## src/rtl/ip_pkg.sv

```systemverilog
// ip_pkg: IPv4 header constants shared by the RX decapsulator and the TX
// encapsulator, the RX state encoding, and the ones-complement fold helper.
package ip_pkg;

    // Fixed IPv4 header layout: version 4, IHL 5 (20 bytes, no options)
    localparam logic [3:0]  IP_VERSION     = 4'd4;
    localparam logic [3:0]  IP_IHL         = 4'd5;
    localparam logic [7:0]  IP_VER_IHL     = {IP_VERSION, IP_IHL};
    localparam logic [15:0] IP_HDR_LEN     = 16'd20;
    localparam logic [4:0]  IP_HDR_LAST    = 5'd19;
    localparam logic [7:0]  IP_PROTO_UDP   = 8'd17;
    localparam logic [7:0]  IP_TTL_DEFAULT = 8'd64;
    localparam logic [2:0]  IP_FLAGS_DF    = 3'b010;
    localparam logic [31:0] IP_BCAST_ADDR  = 32'hFFFF_FFFF;

    // RX state encoding
    localparam logic [2:0] ST_IDLE    = 3'd0;
    localparam logic [2:0] ST_HEADER  = 3'd1;
    localparam logic [2:0] ST_PAYLOAD = 3'd2;
    localparam logic [2:0] ST_PAD     = 3'd3;
    localparam logic [2:0] ST_DROP    = 3'd4;

    typedef enum logic [2:0] {
        S_IDLE    = ST_IDLE,
        S_HEADER  = ST_HEADER,
        S_PAYLOAD = ST_PAYLOAD,
        S_PAD     = ST_PAD,
        S_DROP    = ST_DROP
    } ip_rx_state_e;

    // Two-step end-around-carry fold of a 20-bit sum of 16-bit words.
    // Ten header words keep the raw sum below 2^20, so two folds suffice.
    function automatic logic [15:0] csum_fold(input logic [19:0] acc);
        logic [16:0] f;
        f = {1'b0, acc[15:0]} + {13'd0, acc[19:16]};
        f = {1'b0, f[15:0]} + {16'd0, f[16]};
        return f[15:0];
    endfunction

endpackage

```

## src/rtl/ip_csum_acc.sv

```systemverilog
// ip_csum_acc: 16-bit ones-complement accumulator fed one byte at a time.
// Even bytes are held as the high half of a word; each odd byte completes the
// word and adds it into a 20-bit raw sum. o_fold is the folded sum including
// the word completed by the current odd byte, so the caller can judge the
// checksum on the same beat that delivers the last header byte.
// Ports:
//   i_clk, i_reset  clock, synchronous active-high reset
//   i_valid         a byte is presented this cycle
//   i_clear         this byte starts a new sum (it is word 0's high byte)
//   i_odd           this byte is the low half of a word
//   i_byte          data byte
//   o_fold          folded 16-bit ones-complement sum
module ip_csum_acc
    import ip_pkg::*;
(
    input  logic        i_clk,
    input  logic        i_reset,
    input  logic        i_valid,
    input  logic        i_clear,
    input  logic        i_odd,
    input  logic [7:0]  i_byte,
    output logic [15:0] o_fold
);

    logic [7:0]  r_hi;
    logic [19:0] r_acc;
    logic [19:0] w_sum;

    assign w_sum  = r_acc + ((i_valid && i_odd) ? {4'd0, r_hi, i_byte} : 20'd0);
    assign o_fold = csum_fold(w_sum);

    always_ff @(posedge i_clk) begin
        if (i_reset) begin
            r_hi  <= 8'd0;
            r_acc <= 20'd0;
        end else if (i_valid) begin
            if (i_clear) begin
                r_hi  <= i_byte;
                r_acc <= 20'd0;
            end else if (i_odd) begin
                r_acc <= w_sum;
            end else begin
                r_hi  <= i_byte;
            end
        end
    end

endmodule

```

## src/rtl/ip_datagram_rx.sv

```systemverilog
// ip_datagram_rx: receive-side IPv4 decapsulator.
// Parses and validates a 20-byte IPv4 header from an AXI-Stream byte stream
// (tuser marks header byte 0), then forwards only the payload with zero
// latency, tuser on its first byte and tlast at Total Length. Rejected
// datagrams and Ethernet padding past Total Length are consumed silently.
// Ports:
//   s_axis_aclk / s_axis_reset  clock, synchronous active-high reset
//   ip_enable                   0 = combinational bypass, 1 = decapsulate
//   IP_LocalAddr                destination address filter
//   s_axis_*                    input byte stream
//   m_axis_*                    payload byte stream
//   IP_SrcAddr / IP_TotLen      fields of the last accepted datagram
//   hdr_valid / hdr_drop        1-cycle pulses: header accepted / rejected
//   err_trunc                   1-cycle pulse: frame ended before Total Length
module ip_datagram_rx
    import ip_pkg::*;
#(
    parameter logic [7:0] IP_PROTOCOL  = 8'd17,
    parameter bit         ACCEPT_BCAST = 1'b1
)(
    input  logic        s_axis_aclk,
    input  logic        s_axis_reset,
    input  logic        ip_enable,
    input  logic [31:0] IP_LocalAddr,
    input  logic [7:0]  s_axis_tdata,
    input  logic        s_axis_tvalid,
    input  logic        s_axis_tlast,
    input  logic        s_axis_tuser,
    output logic        s_axis_tready,
    output logic [7:0]  m_axis_tdata,
    output logic        m_axis_tvalid,
    output logic        m_axis_tlast,
    output logic        m_axis_tuser,
    input  logic        m_axis_tready,
    output logic [31:0] IP_SrcAddr,
    output logic [15:0] IP_TotLen,
    output logic        hdr_valid,
    output logic        hdr_drop,
    output logic        err_trunc
);

    ip_rx_state_e r_state;
    logic [4:0]   r_cnt;          // index of the header byte expected next
    logic [7:0]   r_ver_ihl;
    logic [7:0]   r_proto;
    logic [15:0]  r_totlen_hdr;
    logic [31:0]  r_src_hdr;
    logic [31:0]  r_dst_hdr;      // bytes 16-18; byte 19 is taken live
    logic [15:0]  r_remaining;    // payload bytes still owed downstream
    logic         r_first;
    logic [31:0]  r_ip_src;
    logic [15:0]  r_ip_totlen;
    logic         r_hdr_valid;
    logic         r_hdr_drop;
    logic         r_err_trunc;

    logic         w_beat;
    logic         w_sof;
    logic         w_csum_vld;
    logic [15:0]  w_fold;
    logic [31:0]  w_dst;
    logic         w_dst_ok;
    logic         w_accept;
    logic         w_last_pay;

    assign w_beat     = s_axis_tvalid & s_axis_tready;
    assign w_sof      = (r_state == S_IDLE) && s_axis_tuser;
    assign w_csum_vld = ip_enable && w_beat && (w_sof || r_state == S_HEADER);
    assign w_dst      = {r_dst_hdr[23:0], s_axis_tdata};
    assign w_dst_ok   = (w_dst == IP_LocalAddr) ||
                        (ACCEPT_BCAST && (w_dst == IP_BCAST_ADDR));
    assign w_accept   = (r_ver_ihl == IP_VER_IHL) &&
                        (r_proto == IP_PROTOCOL) &&
                        (r_totlen_hdr >= IP_HDR_LEN + 16'd1) &&
                        (w_fold == 16'hFFFF) &&
                        w_dst_ok;
    assign w_last_pay = (r_remaining == 16'd1);

    // Byte 0 always arrives in IDLE and is even; in HEADER r_cnt is the
    // index of the byte on the bus, so its LSB tells even/odd.
    ip_csum_acc u_csum (
        .i_clk   (s_axis_aclk),
        .i_reset (s_axis_reset),
        .i_valid (w_csum_vld),
        .i_clear (r_state == S_IDLE),
        .i_odd   ((r_state == S_HEADER) && r_cnt[0]),
        .i_byte  (s_axis_tdata),
        .o_fold  (w_fold)
    );

    // Stream datapath is combinational so the payload passes with no latency
    always_comb begin
        m_axis_tdata  = s_axis_tdata;
        m_axis_tvalid = 1'b0;
        m_axis_tlast  = 1'b0;
        m_axis_tuser  = 1'b0;
        s_axis_tready = 1'b1;
        if (!ip_enable) begin
            m_axis_tvalid = s_axis_tvalid;
            m_axis_tlast  = s_axis_tlast;
            m_axis_tuser  = s_axis_tuser;
            s_axis_tready = m_axis_tready;
        end else if (r_state == S_PAYLOAD) begin
            m_axis_tvalid = s_axis_tvalid;
            m_axis_tlast  = s_axis_tlast | w_last_pay;
            m_axis_tuser  = r_first;
            s_axis_tready = m_axis_tready;
        end
    end

    always_ff @(posedge s_axis_aclk) begin
        if (s_axis_reset) begin
            r_state      <= S_IDLE;
            r_cnt        <= 5'd0;
            r_ver_ihl    <= 8'd0;
            r_proto      <= 8'd0;
            r_totlen_hdr <= 16'd0;
            r_src_hdr    <= 32'd0;
            r_dst_hdr    <= 32'd0;
            r_remaining  <= 16'd0;
            r_first      <= 1'b0;
            r_ip_src     <= 32'd0;
            r_ip_totlen  <= 16'd0;
            r_hdr_valid  <= 1'b0;
            r_hdr_drop   <= 1'b0;
            r_err_trunc  <= 1'b0;
        end else begin
            r_hdr_valid <= 1'b0;
            r_hdr_drop  <= 1'b0;
            r_err_trunc <= 1'b0;
            if (!ip_enable) begin
                r_state <= S_IDLE;
            end else begin
                case (r_state)
                    S_IDLE: begin
                        if (w_beat && s_axis_tuser) begin
                            r_ver_ihl <= s_axis_tdata;
                            r_cnt     <= 5'd1;
                            // A one-byte frame cannot hold a header
                            if (s_axis_tlast) r_hdr_drop <= 1'b1;
                            else              r_state    <= S_HEADER;
                        end
                    end
                    S_HEADER: begin
                        if (w_beat) begin
                            r_cnt <= r_cnt + 5'd1;
                            case (r_cnt)
                                5'd2:  r_totlen_hdr[15:8] <= s_axis_tdata;
                                5'd3:  r_totlen_hdr[7:0]  <= s_axis_tdata;
                                5'd9:  r_proto            <= s_axis_tdata;
                                5'd12, 5'd13, 5'd14, 5'd15:
                                       r_src_hdr <= {r_src_hdr[23:0], s_axis_tdata};
                                5'd16, 5'd17, 5'd18, 5'd19:
                                       r_dst_hdr <= {r_dst_hdr[23:0], s_axis_tdata};
                                default: ;
                            endcase
                            if (r_cnt == IP_HDR_LAST) begin
                                if (w_accept) begin
                                    r_hdr_valid <= 1'b1;
                                    r_ip_src    <= r_src_hdr;
                                    r_ip_totlen <= r_totlen_hdr;
                                    r_remaining <= r_totlen_hdr - IP_HDR_LEN;
                                    r_first     <= 1'b1;
                                    // Good header but no payload bytes at all
                                    if (s_axis_tlast) begin
                                        r_err_trunc <= 1'b1;
                                        r_state     <= S_IDLE;
                                    end else begin
                                        r_state     <= S_PAYLOAD;
                                    end
                                end else begin
                                    r_hdr_drop <= 1'b1;
                                    r_state    <= s_axis_tlast ? S_IDLE : S_DROP;
                                end
                            end else if (s_axis_tlast) begin
                                r_hdr_drop <= 1'b1;
                                r_state    <= S_IDLE;
                            end
                        end
                    end
                    S_PAYLOAD: begin
                        if (w_beat) begin
                            r_remaining <= r_remaining - 16'd1;
                            r_first     <= 1'b0;
                            if (w_last_pay) begin
                                r_state <= s_axis_tlast ? S_IDLE : S_PAD;
                            end else if (s_axis_tlast) begin
                                r_err_trunc <= 1'b1;
                                r_state     <= S_IDLE;
                            end
                        end
                    end
                    S_PAD, S_DROP: begin
                        if (w_beat && s_axis_tlast) r_state <= S_IDLE;
                    end
                    default: r_state <= S_IDLE;
                endcase
            end
        end
    end

    assign IP_SrcAddr = r_ip_src;
    assign IP_TotLen  = r_ip_totlen;
    assign hdr_valid  = r_hdr_valid;
    assign hdr_drop   = r_hdr_drop;
    assign err_trunc  = r_err_trunc;

endmodule

```

## config.mk

```make
export PLATFORM = ihp-sg13g2
export DESIGN_NAME = ip_datagram_rx
export DESIGN_NICKNAME = d
export VERILOG_FILES = /design/src/rtl/ip_pkg.sv /design/src/rtl/ip_csum_acc.sv /design/src/rtl/ip_datagram_rx.sv
export SDC_FILE = /design/constraint.sdc
export NUM_CORES = 1
export LEC_CHECK = 0
export ABC_AREA = 1
export BUFFER_PORTS_ARGS = -buffer_cell sg13g2_buf_2
export CAP_MARGIN = 20
export CORE_MARGIN = 24
export CORE_UTILIZATION = 60
export CTS_CLUSTER_SIZE = 8
export DETAILED_ROUTE_END_ITERATION = 12
export GPL_ROUTABILITY_DRIVEN = 0
export PLACE_DENSITY = 0.83
export SLEW_MARGIN = 20
export SYNTH_ARGS = -nofsm -noshare
export SYNTH_HDL_FRONTEND = slang
export SYNTH_HIERARCHICAL = 1
export SYNTH_SLANG_ARGS = --single-unit
```

## constraint.sdc

```tcl
create_clock -name s_axis_aclk -period 7.11 [get_ports s_axis_aclk]
set_input_delay 0.711 -clock s_axis_aclk [delete_from_list [all_inputs] [get_ports s_axis_aclk]]
set_output_delay 0.711 -clock s_axis_aclk [all_outputs]
set_load 0.05 [all_outputs]
```

* After elaboration in Yosys (flattened, before gate mapping)
Index checks and enable logic that the tools add are counted.
Operators by class: bitwise operators 6, $lt $le $gt $ge 1, eq/ne operators 29, mux-type cells 52, add/sub/neg operators 6, reduce and logical (&&, ||, !) cells 34
Operator list (count):
- 2-to-1 mux 16 bit | 5
- 2-to-1 mux 20 bit | 2
- equality test 32 bit | 1
- equality test 32 bit, second input constant | 1
- one-hot mux 16 bit (2 select lines) | 1
- 2-to-1 mux 3 bit | 10
- equality test 5 x 4 -> 1 bit, second input constant | 5
- AND reduction 4 bit | 6
- 2-to-1 mux 1 bit | 23
- adder 20 bit | 1
- equality test 5 bit, second input constant | 4
- adder 16 x 4 -> 17 bit | 1
- adder 16 x 1 -> 16 bit | 1
- equality test 16 x 1 -> 1 bit, second input constant | 1
- equality test 16 bit, second input constant | 1
- >= comparator 16 x 5 -> 1 bit, second input constant | 1
- 2-to-1 mux 8 bit | 2
- subtractor 16 x 1 -> 16 bit, second input constant | 1
- subtractor 16 x 5 -> 16 bit, second input constant | 1
- inequality test 2 bit, second input constant | 6
- one-hot mux 3 bit (4 select lines) | 1
- logical AND 1 bit | 11
- equality test 5 x 2 -> 1 bit, second input constant | 2
- 2-to-1 mux 5 bit | 2
- 23 further kinds | 38
Storage, ports and cells: output and inout bits 63, register bits 192, logic and storage cells 145

* Depth between registers and ports, before layout
Gate-level depths: netlist (run 1).
word-level depth 18, depth in mapped cells 60, depth with buffers taken out 57

* Hierarchy
Netlist (run 1), hierarchy kept.
Modules (own cells, without submodules):
- ip_datagram_rx | instances 1, cells an instance 1044, area an instance 15854.2 sq um
- ip_csum_acc | instances 1, cells an instance 323, area an instance 3991.2 sq um

* Least setup slack after synthesis (run 1)
Ideal clock, no wire load.
kind input-to-reg, start point input port ip_enable, end point register r_remaining[4], arrival 5190 ps, setup time 121 ps, cell stages on the path 53, required time 6989 ps, setup slack 1799 ps, cell sequence buf_1 > nand2_2 > nand2_2 > nand2_2 > o21ai_1 > nand2_2 > inv_2 > nand2_2 > nor2b_2 > nand2_2 > o21ai_1 > nand2_1 > nand2_2 > nand2_2 > nand2_2 > nand2_2 > nand3_1 > nand3_1 > [... 17 more ...] > nor3_2 > nand3_1 > nor3_2 > nand3_1 > nand2_1 > nand4_1 > nor2_1 > and2_1 > nand2_1 > nor2_1 > nand3_1 > buf_2 > nand2_2 > nand2_2 > buf_8 > buf_8 > nand2_1 > nor2b_1
Between the ends: word-level cells in the longest chain between the ends 14, elaborated cells on any way between the ends 16, those cells by class add/sub: 3; eq/ne: 4; mux: 2; bitwise: 1; reduce/logical: 6
RTL lines:
- start: declaration | line ip_datagram_rx.sv:23 | input logic ip_enable,
- 2-to-1 mux 1 bit | line ip_datagram_rx.sv:98 | if (!ip_enable) begin
- named net s_axis_tready | line ip_datagram_rx.sv:29 | output logic s_axis_tready,
- bitwise AND 1 bit | line ip_datagram_rx.sv:66 | assign w_beat = s_axis_tvalid & s_axis_tready;
- logical AND 1 bit (2 in a row) | line ip_datagram_rx.sv:68 | assign w_csum_vld = ip_enable && w_beat && (w_sof || r_state == S_HEADER);
- named net w_csum_vld | line ip_datagram_rx.sv:59 | logic w_csum_vld;
- logical AND 1 bit | line ip_csum_acc.sv:29 | assign w_sum = r_acc + ((i_valid && i_odd) ? {4'd0, r_hi, i_byte} : 20'd0);
- 2-to-1 mux 16 bit | line ip_csum_acc.sv:29
- adder 20 bit | line ip_csum_acc.sv:29
- adder 16 x 4 -> 17 bit | line ip_pkg.sv:35 | f = {1'b0, acc[15:0]} + {13'd0, acc[19:16]};
- adder 16 x 1 -> 16 bit | line ip_pkg.sv:36 | f = {1'b0, f[15:0]} + {16'd0, f[16]};
- named net w_fold[3] | line ip_datagram_rx.sv:60 | logic [15:0] w_fold;
- equality test 16 bit | line ip_datagram_rx.sv:75 | (w_fold == 16'hFFFF) &&
- logical AND 1 bit | line ip_datagram_rx.sv:74 | (r_totlen_hdr >= IP_HDR_LEN + 16'd1) &&
- logical AND 1 bit | line ip_datagram_rx.sv:75
- inequality test 2 bit (no source line)
- AND reduction 6 bit (no source line)
- end signal: assignment | line ip_datagram_rx.sv:162 | r_remaining <= r_totlen_hdr - IP_HDR_LEN;
- end signal: assignment | line ip_datagram_rx.sv:183 | r_remaining <= r_remaining - 16'd1;
- end: declaration | line ip_datagram_rx.sv:49 | logic [15:0] r_remaining;
The timed path passes the listed nets, and every way through them passes these cells. A chain may end at the register's enable or synchronous reset.

* Worst setup path in the final report (run 1)
start point register r_state[2], end point register r_ip_src[10], in the netlist IP_SrcAddr[10]
Between the ends: word-level cells in the longest chain between the ends 15, elaborated cells on any way between the ends 20, those cells by class add/sub: 3; eq/ne: 3; mux: 3; bitwise: 1; reduce/logical: 10
RTL lines:
- start: declaration | line ip_datagram_rx.sv:42 | ip_rx_state_e r_state;
- start signal: assignment | line ip_datagram_rx.sv:173 | r_state <= s_axis_tlast ? S_IDLE : S_DROP;
- start signal: assignment | line ip_datagram_rx.sv:186 | r_state <= s_axis_tlast ? S_IDLE : S_PAD;
- equality test 3 x 2 -> 1 bit | line ip_datagram_rx.sv:103 | end else if (r_state == S_PAYLOAD) begin
- 2-to-1 mux 1 bit | line ip_datagram_rx.sv:103
- 2-to-1 mux 1 bit | line ip_datagram_rx.sv:98
- bitwise AND 1 bit | line ip_datagram_rx.sv:66
- logical AND 1 bit | line ip_datagram_rx.sv:68
- logical AND 1 bit (*) | line ip_datagram_rx.sv:68
- named net w_csum_vld | line ip_datagram_rx.sv:59
- logical AND 1 bit (*) | line ip_csum_acc.sv:29
- 2-to-1 mux 16 bit (*) | line ip_csum_acc.sv:29
- adder 20 bit (*) | line ip_csum_acc.sv:29
- adder 16 x 4 -> 17 bit (*) | line ip_pkg.sv:35
- adder 16 x 1 -> 16 bit (*) | line ip_pkg.sv:36
- named net w_fold[3] | line ip_datagram_rx.sv:60
- equality test 16 bit (*) | line ip_datagram_rx.sv:75
- logical AND 1 bit (*) | line ip_datagram_rx.sv:74
- logical AND 1 bit (*) | line ip_datagram_rx.sv:75
- AND reduction 5 bit (no source line) (*)
- end signal: assignment | line ip_datagram_rx.sv:160 | r_ip_src <= r_src_hdr;
- end: declaration | line ip_datagram_rx.sv:51 | logic [31:0] r_ip_src;
The timed path passes the listed nets; every way through them passes the cells marked *.

==> results of run 1 <==
-- final timing paths --
path                               start                           to  depth (start not counted)
max reg2reg      r_state[2]$_SDFFE_PP0P_  IP_SrcAddr[10]$_SDFFE_PP0P_                         52
max              r_state[2]$_SDFFE_PP0P_  IP_SrcAddr[10]$_SDFFE_PP0P_                         52
min          IP_SrcAddr[20]$_SDFFE_PP0P_  IP_SrcAddr[20]$_SDFFE_PP0P_                          2
min reg2reg  IP_SrcAddr[20]$_SDFFE_PP0P_  IP_SrcAddr[20]$_SDFFE_PP0P_                          2
-- through the flow --
stage	instance area, sq um	worst slack [ns]	cells	utilization, %	hold slack (ns)
final	23420	0.7178	1733	72.64	0.2852
after global routing	23420	0.07175	1733	72.64	0.3019
after CTS	23420	0.7925	1733	72.64	0.2854
after detailed placement	21910	0.5236	1684	67.98	0.2776
after global placement	21910	0.8952	1684	67.98	0.2749
after floorplan	21220	1.799	1557	-	0.2663
-- where the power goes --
part / total (W) / internal [W] / switching [W]
registers: 0.00149 / 0.00148 / 0.00000630
clock network: 0.000998 / 0.000667 / 0.000330
logic: 0.000118 / 0.0000350 / 0.0000824
total: 0.00260 / 0.00218 / 0.000419
-- sequential cells by signal, indices dropped and copies added, names as in the netlist, 8 cells and up --
register / flops
u_csum/r_hi: 8
r_totlen_hdr: 16
r_proto: 8
r_dst_hdr: 24
r_ver_ihl: 8
r_remaining: 16
IP_SrcAddr: 32
r_src_hdr: 32
IP_TotLen: 16
u_csum/r_acc: 20
-- kinds of logic (layout without fill, tap and decap cells) --
logic type	count (synthesis)	in the layout
xor gates and xnor gates	69	69
other	2	192
and+or+nand+nor	506	506
DFF	192	192
buffers and inverters	255	431
AOI/OAI and AO/OA	343	343
-- worst max-delay path: cells and delay by family, from the launching register on --
family                    cells  cell delay (ns)
AOI/OAI and AO/OA             2             0.27
xor gates and xnor gates      3             0.59
buffers and inverters         8             1.21
DFF                           1             0.24
and+or+nand+nor              39             3.93
-- cells in the final DEF (no fill, tap or decap), types with 50 or more instances in the layout --
master	Yosys	routed
tiehi	2	192
inv_1	163	163
o21ai_1	136	136
nor3_1	63	63
buf_1	37	105
nand2_1	146	146
nor2_1	138	138
buf_2	19	109
nand3_1	50	50
dfrbpq_1	192	192
a21oi_1	191	191
-- cell type report --
cell class / count / area (sq um)
fill: 1469 / 8818
inverter: 168 / 927.2
sequential: 192 / 9406
multi-input combinational: 918 / 8435
tie: 192 / 1393
timing repair buffer: 214 / 1751
clock buffer: 49 / 1504
-- metal layers --
| metal | routed length, microns | track usage, % |
|---|---|---|
| Metal5 | 26 | 0 |
| Metal3 | 16660 | 15.01 |
| Metal2 | 20230 | 24.49 |
| Metal4 | 1254 | 0 |
==> results.json, run 1 <==
{
  "critPathSlowestCell": "nand4_1",
  "clock-sinks": 192,
  "antennaDiodeCount": 0,
  "synth-seq-cells": 192,
  "slowest_delay_ns": 0.25,
  "cp_common_cell": "nand2_2",
  "drc_errors": 0,
  "final_nets": 1782,
  "leakagePower_nw": 687.3,
  "fmax_ghz": 0.1564,
  "vias": 9715,
  "drtIter0Drc": 538,
  "drv_fanout": 1,
  "num_tap_cells": 0,
  "status": "finished with violations",
  "yosysSeqAreaShare_pct": 47.40,
  "synthTopCellsByArea": "dfrbpq_1, a21oi_1, o21ai_1, nand2_1, nor2_1",
  "worst_pin_slew_ns": 0.3995,
  "cts_hold_buf": 0,
  "p_per_area_nw_per_um2": 111.1,
  "synth_top_area_share_pct": 47.40,
  "detail_route.wirelength_microns": 38170,
  "first_pass_iters": 5,
  "synth_compound_area_share_pct": 15.86,
  "grt_max_degree": 17,
  "core_sq_um": 32230,
  "syn_avg_cell_area_sq_um": 14.52,
  "required_ns": 7.34,
  "fin_crit_ns": 6.392,
  "vias_per_cell": 5.606,
  "drv_slew": 0,
  "synth_xor_area_share_pct": 5.047,
  "synthCells": 1367,
  "port_buffers": 109,
  "num_rows": 47,
  "die_area_sq_um": 52840,
  "wl_per_cell_microns": 22.02,
  "die_x_microns": 229.9,
  "cp-end-kind": "flop",
  "fin_worst_skew_ns": 0.007825,
  "setup_violations": 0,
  "max_slew_margin_pct": 84.07,
  "violations": "fanout limit",
  "hpwl_microns": 29700,
  "drive_gt1_share_pct": 12.06,
  "critPathKind": "flop to flop",
  "synth_comb_area_leader": "simple AND/OR/NAND/NOR gates",
  "cts_tree": "built",
  "ir_drop_mv": 3.009,
  "grt_pass1_wl_microns": 60510,
  "holdCritPathClass": "flop to flop",
  "grt_pass1_vias": 9624,
  "global_route.usage.total_pct": 9.621,
  "r2r_slack_ns": 0.72,
  "clk_path_buf_depth": 3,
  "fp.dieH_microns": 229.9,
  "synth.most_common_cell": "dfrbpq_1",
  "start_kind": "flop",
  "yosys.area_share.simple_pct": 21.59,
  "antenna_found_initial": 0,
  "numCtsBuffers": 49,
  "fin_setup_tns_ns": 0,
  "yosysUniqueCellTypes": 33,
  "clkLatencyLatePin_ns": 0.37,
  "finalPower_w": 0.002602,
  "cts-resized-gates": 0,
  "ys.flop_type": "dfrbpq_1",
  "cts.clk_slew.worst_paths_ns": 0.03,
  "clockRootBuffer": "buf_8",
  "synthMuxAreaShare_pct": 0,
  "crit_fanout": 8,
  "yosysWarnings": 4,
  "arrival_ns": 6.62,
  "synth_top_area_cell": "dfrbpq_1",
  "io_pins": 110,
  "rsz0062_at_grt": "false",
  "yosys-top-cells-count": "dfrbpq_1, a21oi_1, inv_1",
  "hold_violations": 0,
  "h-tree-depth": 5,
  "antenna_violating_nets_post_route": 0,
  "area_delta_synth_final_pct": 17.99,
  "min_period_over_period_pct": 89.90,
  "cts_setup_buffers": 0,
  "grt-ovfl-total": 0,
  "drv_cap": 0,
  "netlist_area_sq_um": 19850,
  "start_util_pct": 61.57
}
(Power assumes the default switching activity.)
==> run 2, diff against run 1 <==
CORE_UTILIZATION = 45   (was 60)
PLACE_DENSITY = not set   (was 0.83)
==> results.json, run 2 (synthesized netlist as in run 1, its figures left out) <==
{
  "required_ns": 7.35,
  "detail_route.wirelength_microns": 38820,
  "drc_errors": 0,
  "port_buffers": 109,
  "hpwl_microns": 30600,
  "critPathBufInv": 9,
  "area_delta_synth_final_pct": 18.17,
  "violations": "fanout limit",
  "regArea_sq_um": 9406,
  "fin_worst_skew_ns": 0.009862,
  "drv_cap": 0,
  "max_slew_margin_pct": 81.72,
  "multiInputGateArea_sq_um": 8435,
  "grt_pass1_wl_microns": 61170,
  "drive_gt1_share_pct": 12.09,
  "critPathSlowestCell": "nand4_1",
  "rsz0062_at_grt": "false",
  "hold_depth": 2,
  "fin_crit_ns": 6.075,
  "clock-sinks": 192,
  "setup_violations": 0,
  "wl_per_cell_microns": 22.35,
  "h-tree-depth": 5,
  "num_tap_cells": 0,
  "vias_per_cell": 5.482,
  "holdCritPathClass": "flop to flop",
  "vias": 9522,
  "cp-end-kind": "flop",
  "grt_max_degree": 17,
  "cts_tree": "built",
  "cts-resized-gates": 0,
  "first_pass_iters": 4,
  "cpLargestDelayFamily": "simple AND/OR/NAND/NOR gates",
  "numCtsBuffers": 49,
  "fmax_ghz": 0.1646,
  "antenna_violating_nets_post_route": 0,
  "leakagePower_nw": 1314,
  "drv_fanout": 1,
  "clockRootBuffer": "buf_8",
  "grt-ovfl-total": 0,
  "core_sq_um": 42820,
  "clkLatencyLatePin_ns": 0.38,
  "pre_cts_slack_ns": 0.6620,
  "clk_path_buf_depth": 3,
  "hold_violations": 0,
  "global_route.usage.total_pct": 7.710,
  "finalPower_w": 0.002603,
  "p_per_area_nw_per_um2": 111.0,
  "num_rows": 54,
  "final_util_pct": 54.78,
  "antenna_found_initial": 0,
  "fin_ws_ns": 1.035,
  "drv_slew": 0,
  "antennaDiodeCount": 0,
  "worstSetupPathDepth": 55,
  "final_nets": 1786,
  "grt_pass1_vias": 9758,
  "worst_pin_slew_ns": 0.4584,
  "start_kind": "input port",
  "fin_setup_tns_ns": 0,
  "io_pins": 110,
  "worstRegToRegCells": 52,
  "cp_common_cell": "nand2_2",
  "min_period_over_period_pct": 85.44,
  "status": "finished with violations",
  "layout_common_cells": "dfrbpq_1, tiehi, a21oi_1",
  "fp.dieH_microns": 258.0,
  "ir_drop_mv": 1.372,
  "die_area_sq_um": 66570,
  "cts_hold_buf": 0,
  "arrival_ns": 6.32,
  "start_util_pct": 46.35,
  "crit_fanout": 8,
  "slowest_delay_ns": 0.25,
  "cts_setup_buffers": 0,
  "drtIter0Drc": 503,
  "die_x_microns": 258.0,
  "critPathKind": "input port to flop",
  "cts.clk_slew.worst_paths_ns": 0.03,
  "n_fill_cell": 2453
}
## run 2: cell count changes in the layout (fill, tap and decap cells not counted)
cell	change
buf_4	+1
buf_1	+3
## run 2: through the flow
step           std cells  cell area [sq um]  hold WS [ns]
6_report            1737              23450        0.2823
5_1_grt             1737              23450        0.2908
4_1_cts             1737              23450        0.2849
3_5_place_dp        1688              21950        0.2768
3_3_place_gp        1688              21950        0.2752
2_1_floorplan       1557              21220        0.2663
## run 2: layer usage
| metal | routed length (microns) | vias up | track usage [%] |
|---|---|---|---|
| Metal1 | - | 5168 | - |
| Metal2 | 20350 | 4217 | 18.54 |
| Metal4 | 718 | 0 | 0.1113 |
| Metal3 | 17750 | 137 | 12.77 |
| Metal5 | 0 | - | 0 |
## run 2: where the power goes
part	internal, W	switching [W]
Combinational	0.0000352	0.0000816
Sequential	0.00148	0.00000626
Clock	0.000668	0.000332
## run 2: worst reg2reg max path: cells and delay by family (launching register included)
kind | cells | stage delay (ns)
xor+xnor | 1 | 0.19
flops | 1 | 0.23
simple gates | 41 | 4.10
compound gates | 2 | 0.28
buf+inv | 8 | 1.11
## run 2: cell type report
| class | count | area share, % |
|---|---|---|
| tie cells | 192 | 5.942 |
| inverters | 168 | 3.953 |
| clock buffers | 49 | 6.413 |
| repair buffers | 218 | 7.620 |
| flip-flops and latches | 192 | 40.11 |
| multi-input cells | 918 | 35.97 |
## run 2: worst paths after layout
path                              start                          to  slack [ns]
min          IP_SrcAddr[4]$_SDFFE_PP0P_  IP_SrcAddr[4]$_SDFFE_PP0P_        0.28
min reg2reg  IP_SrcAddr[4]$_SDFFE_PP0P_  IP_SrcAddr[4]$_SDFFE_PP0P_        0.28
max reg2reg     r_state[1]$_SDFFE_PP0P_  IP_SrcAddr[0]$_SDFFE_PP0P_        1.10
max                           ip_enable  IP_SrcAddr[0]$_SDFFE_PP0P_        1.04
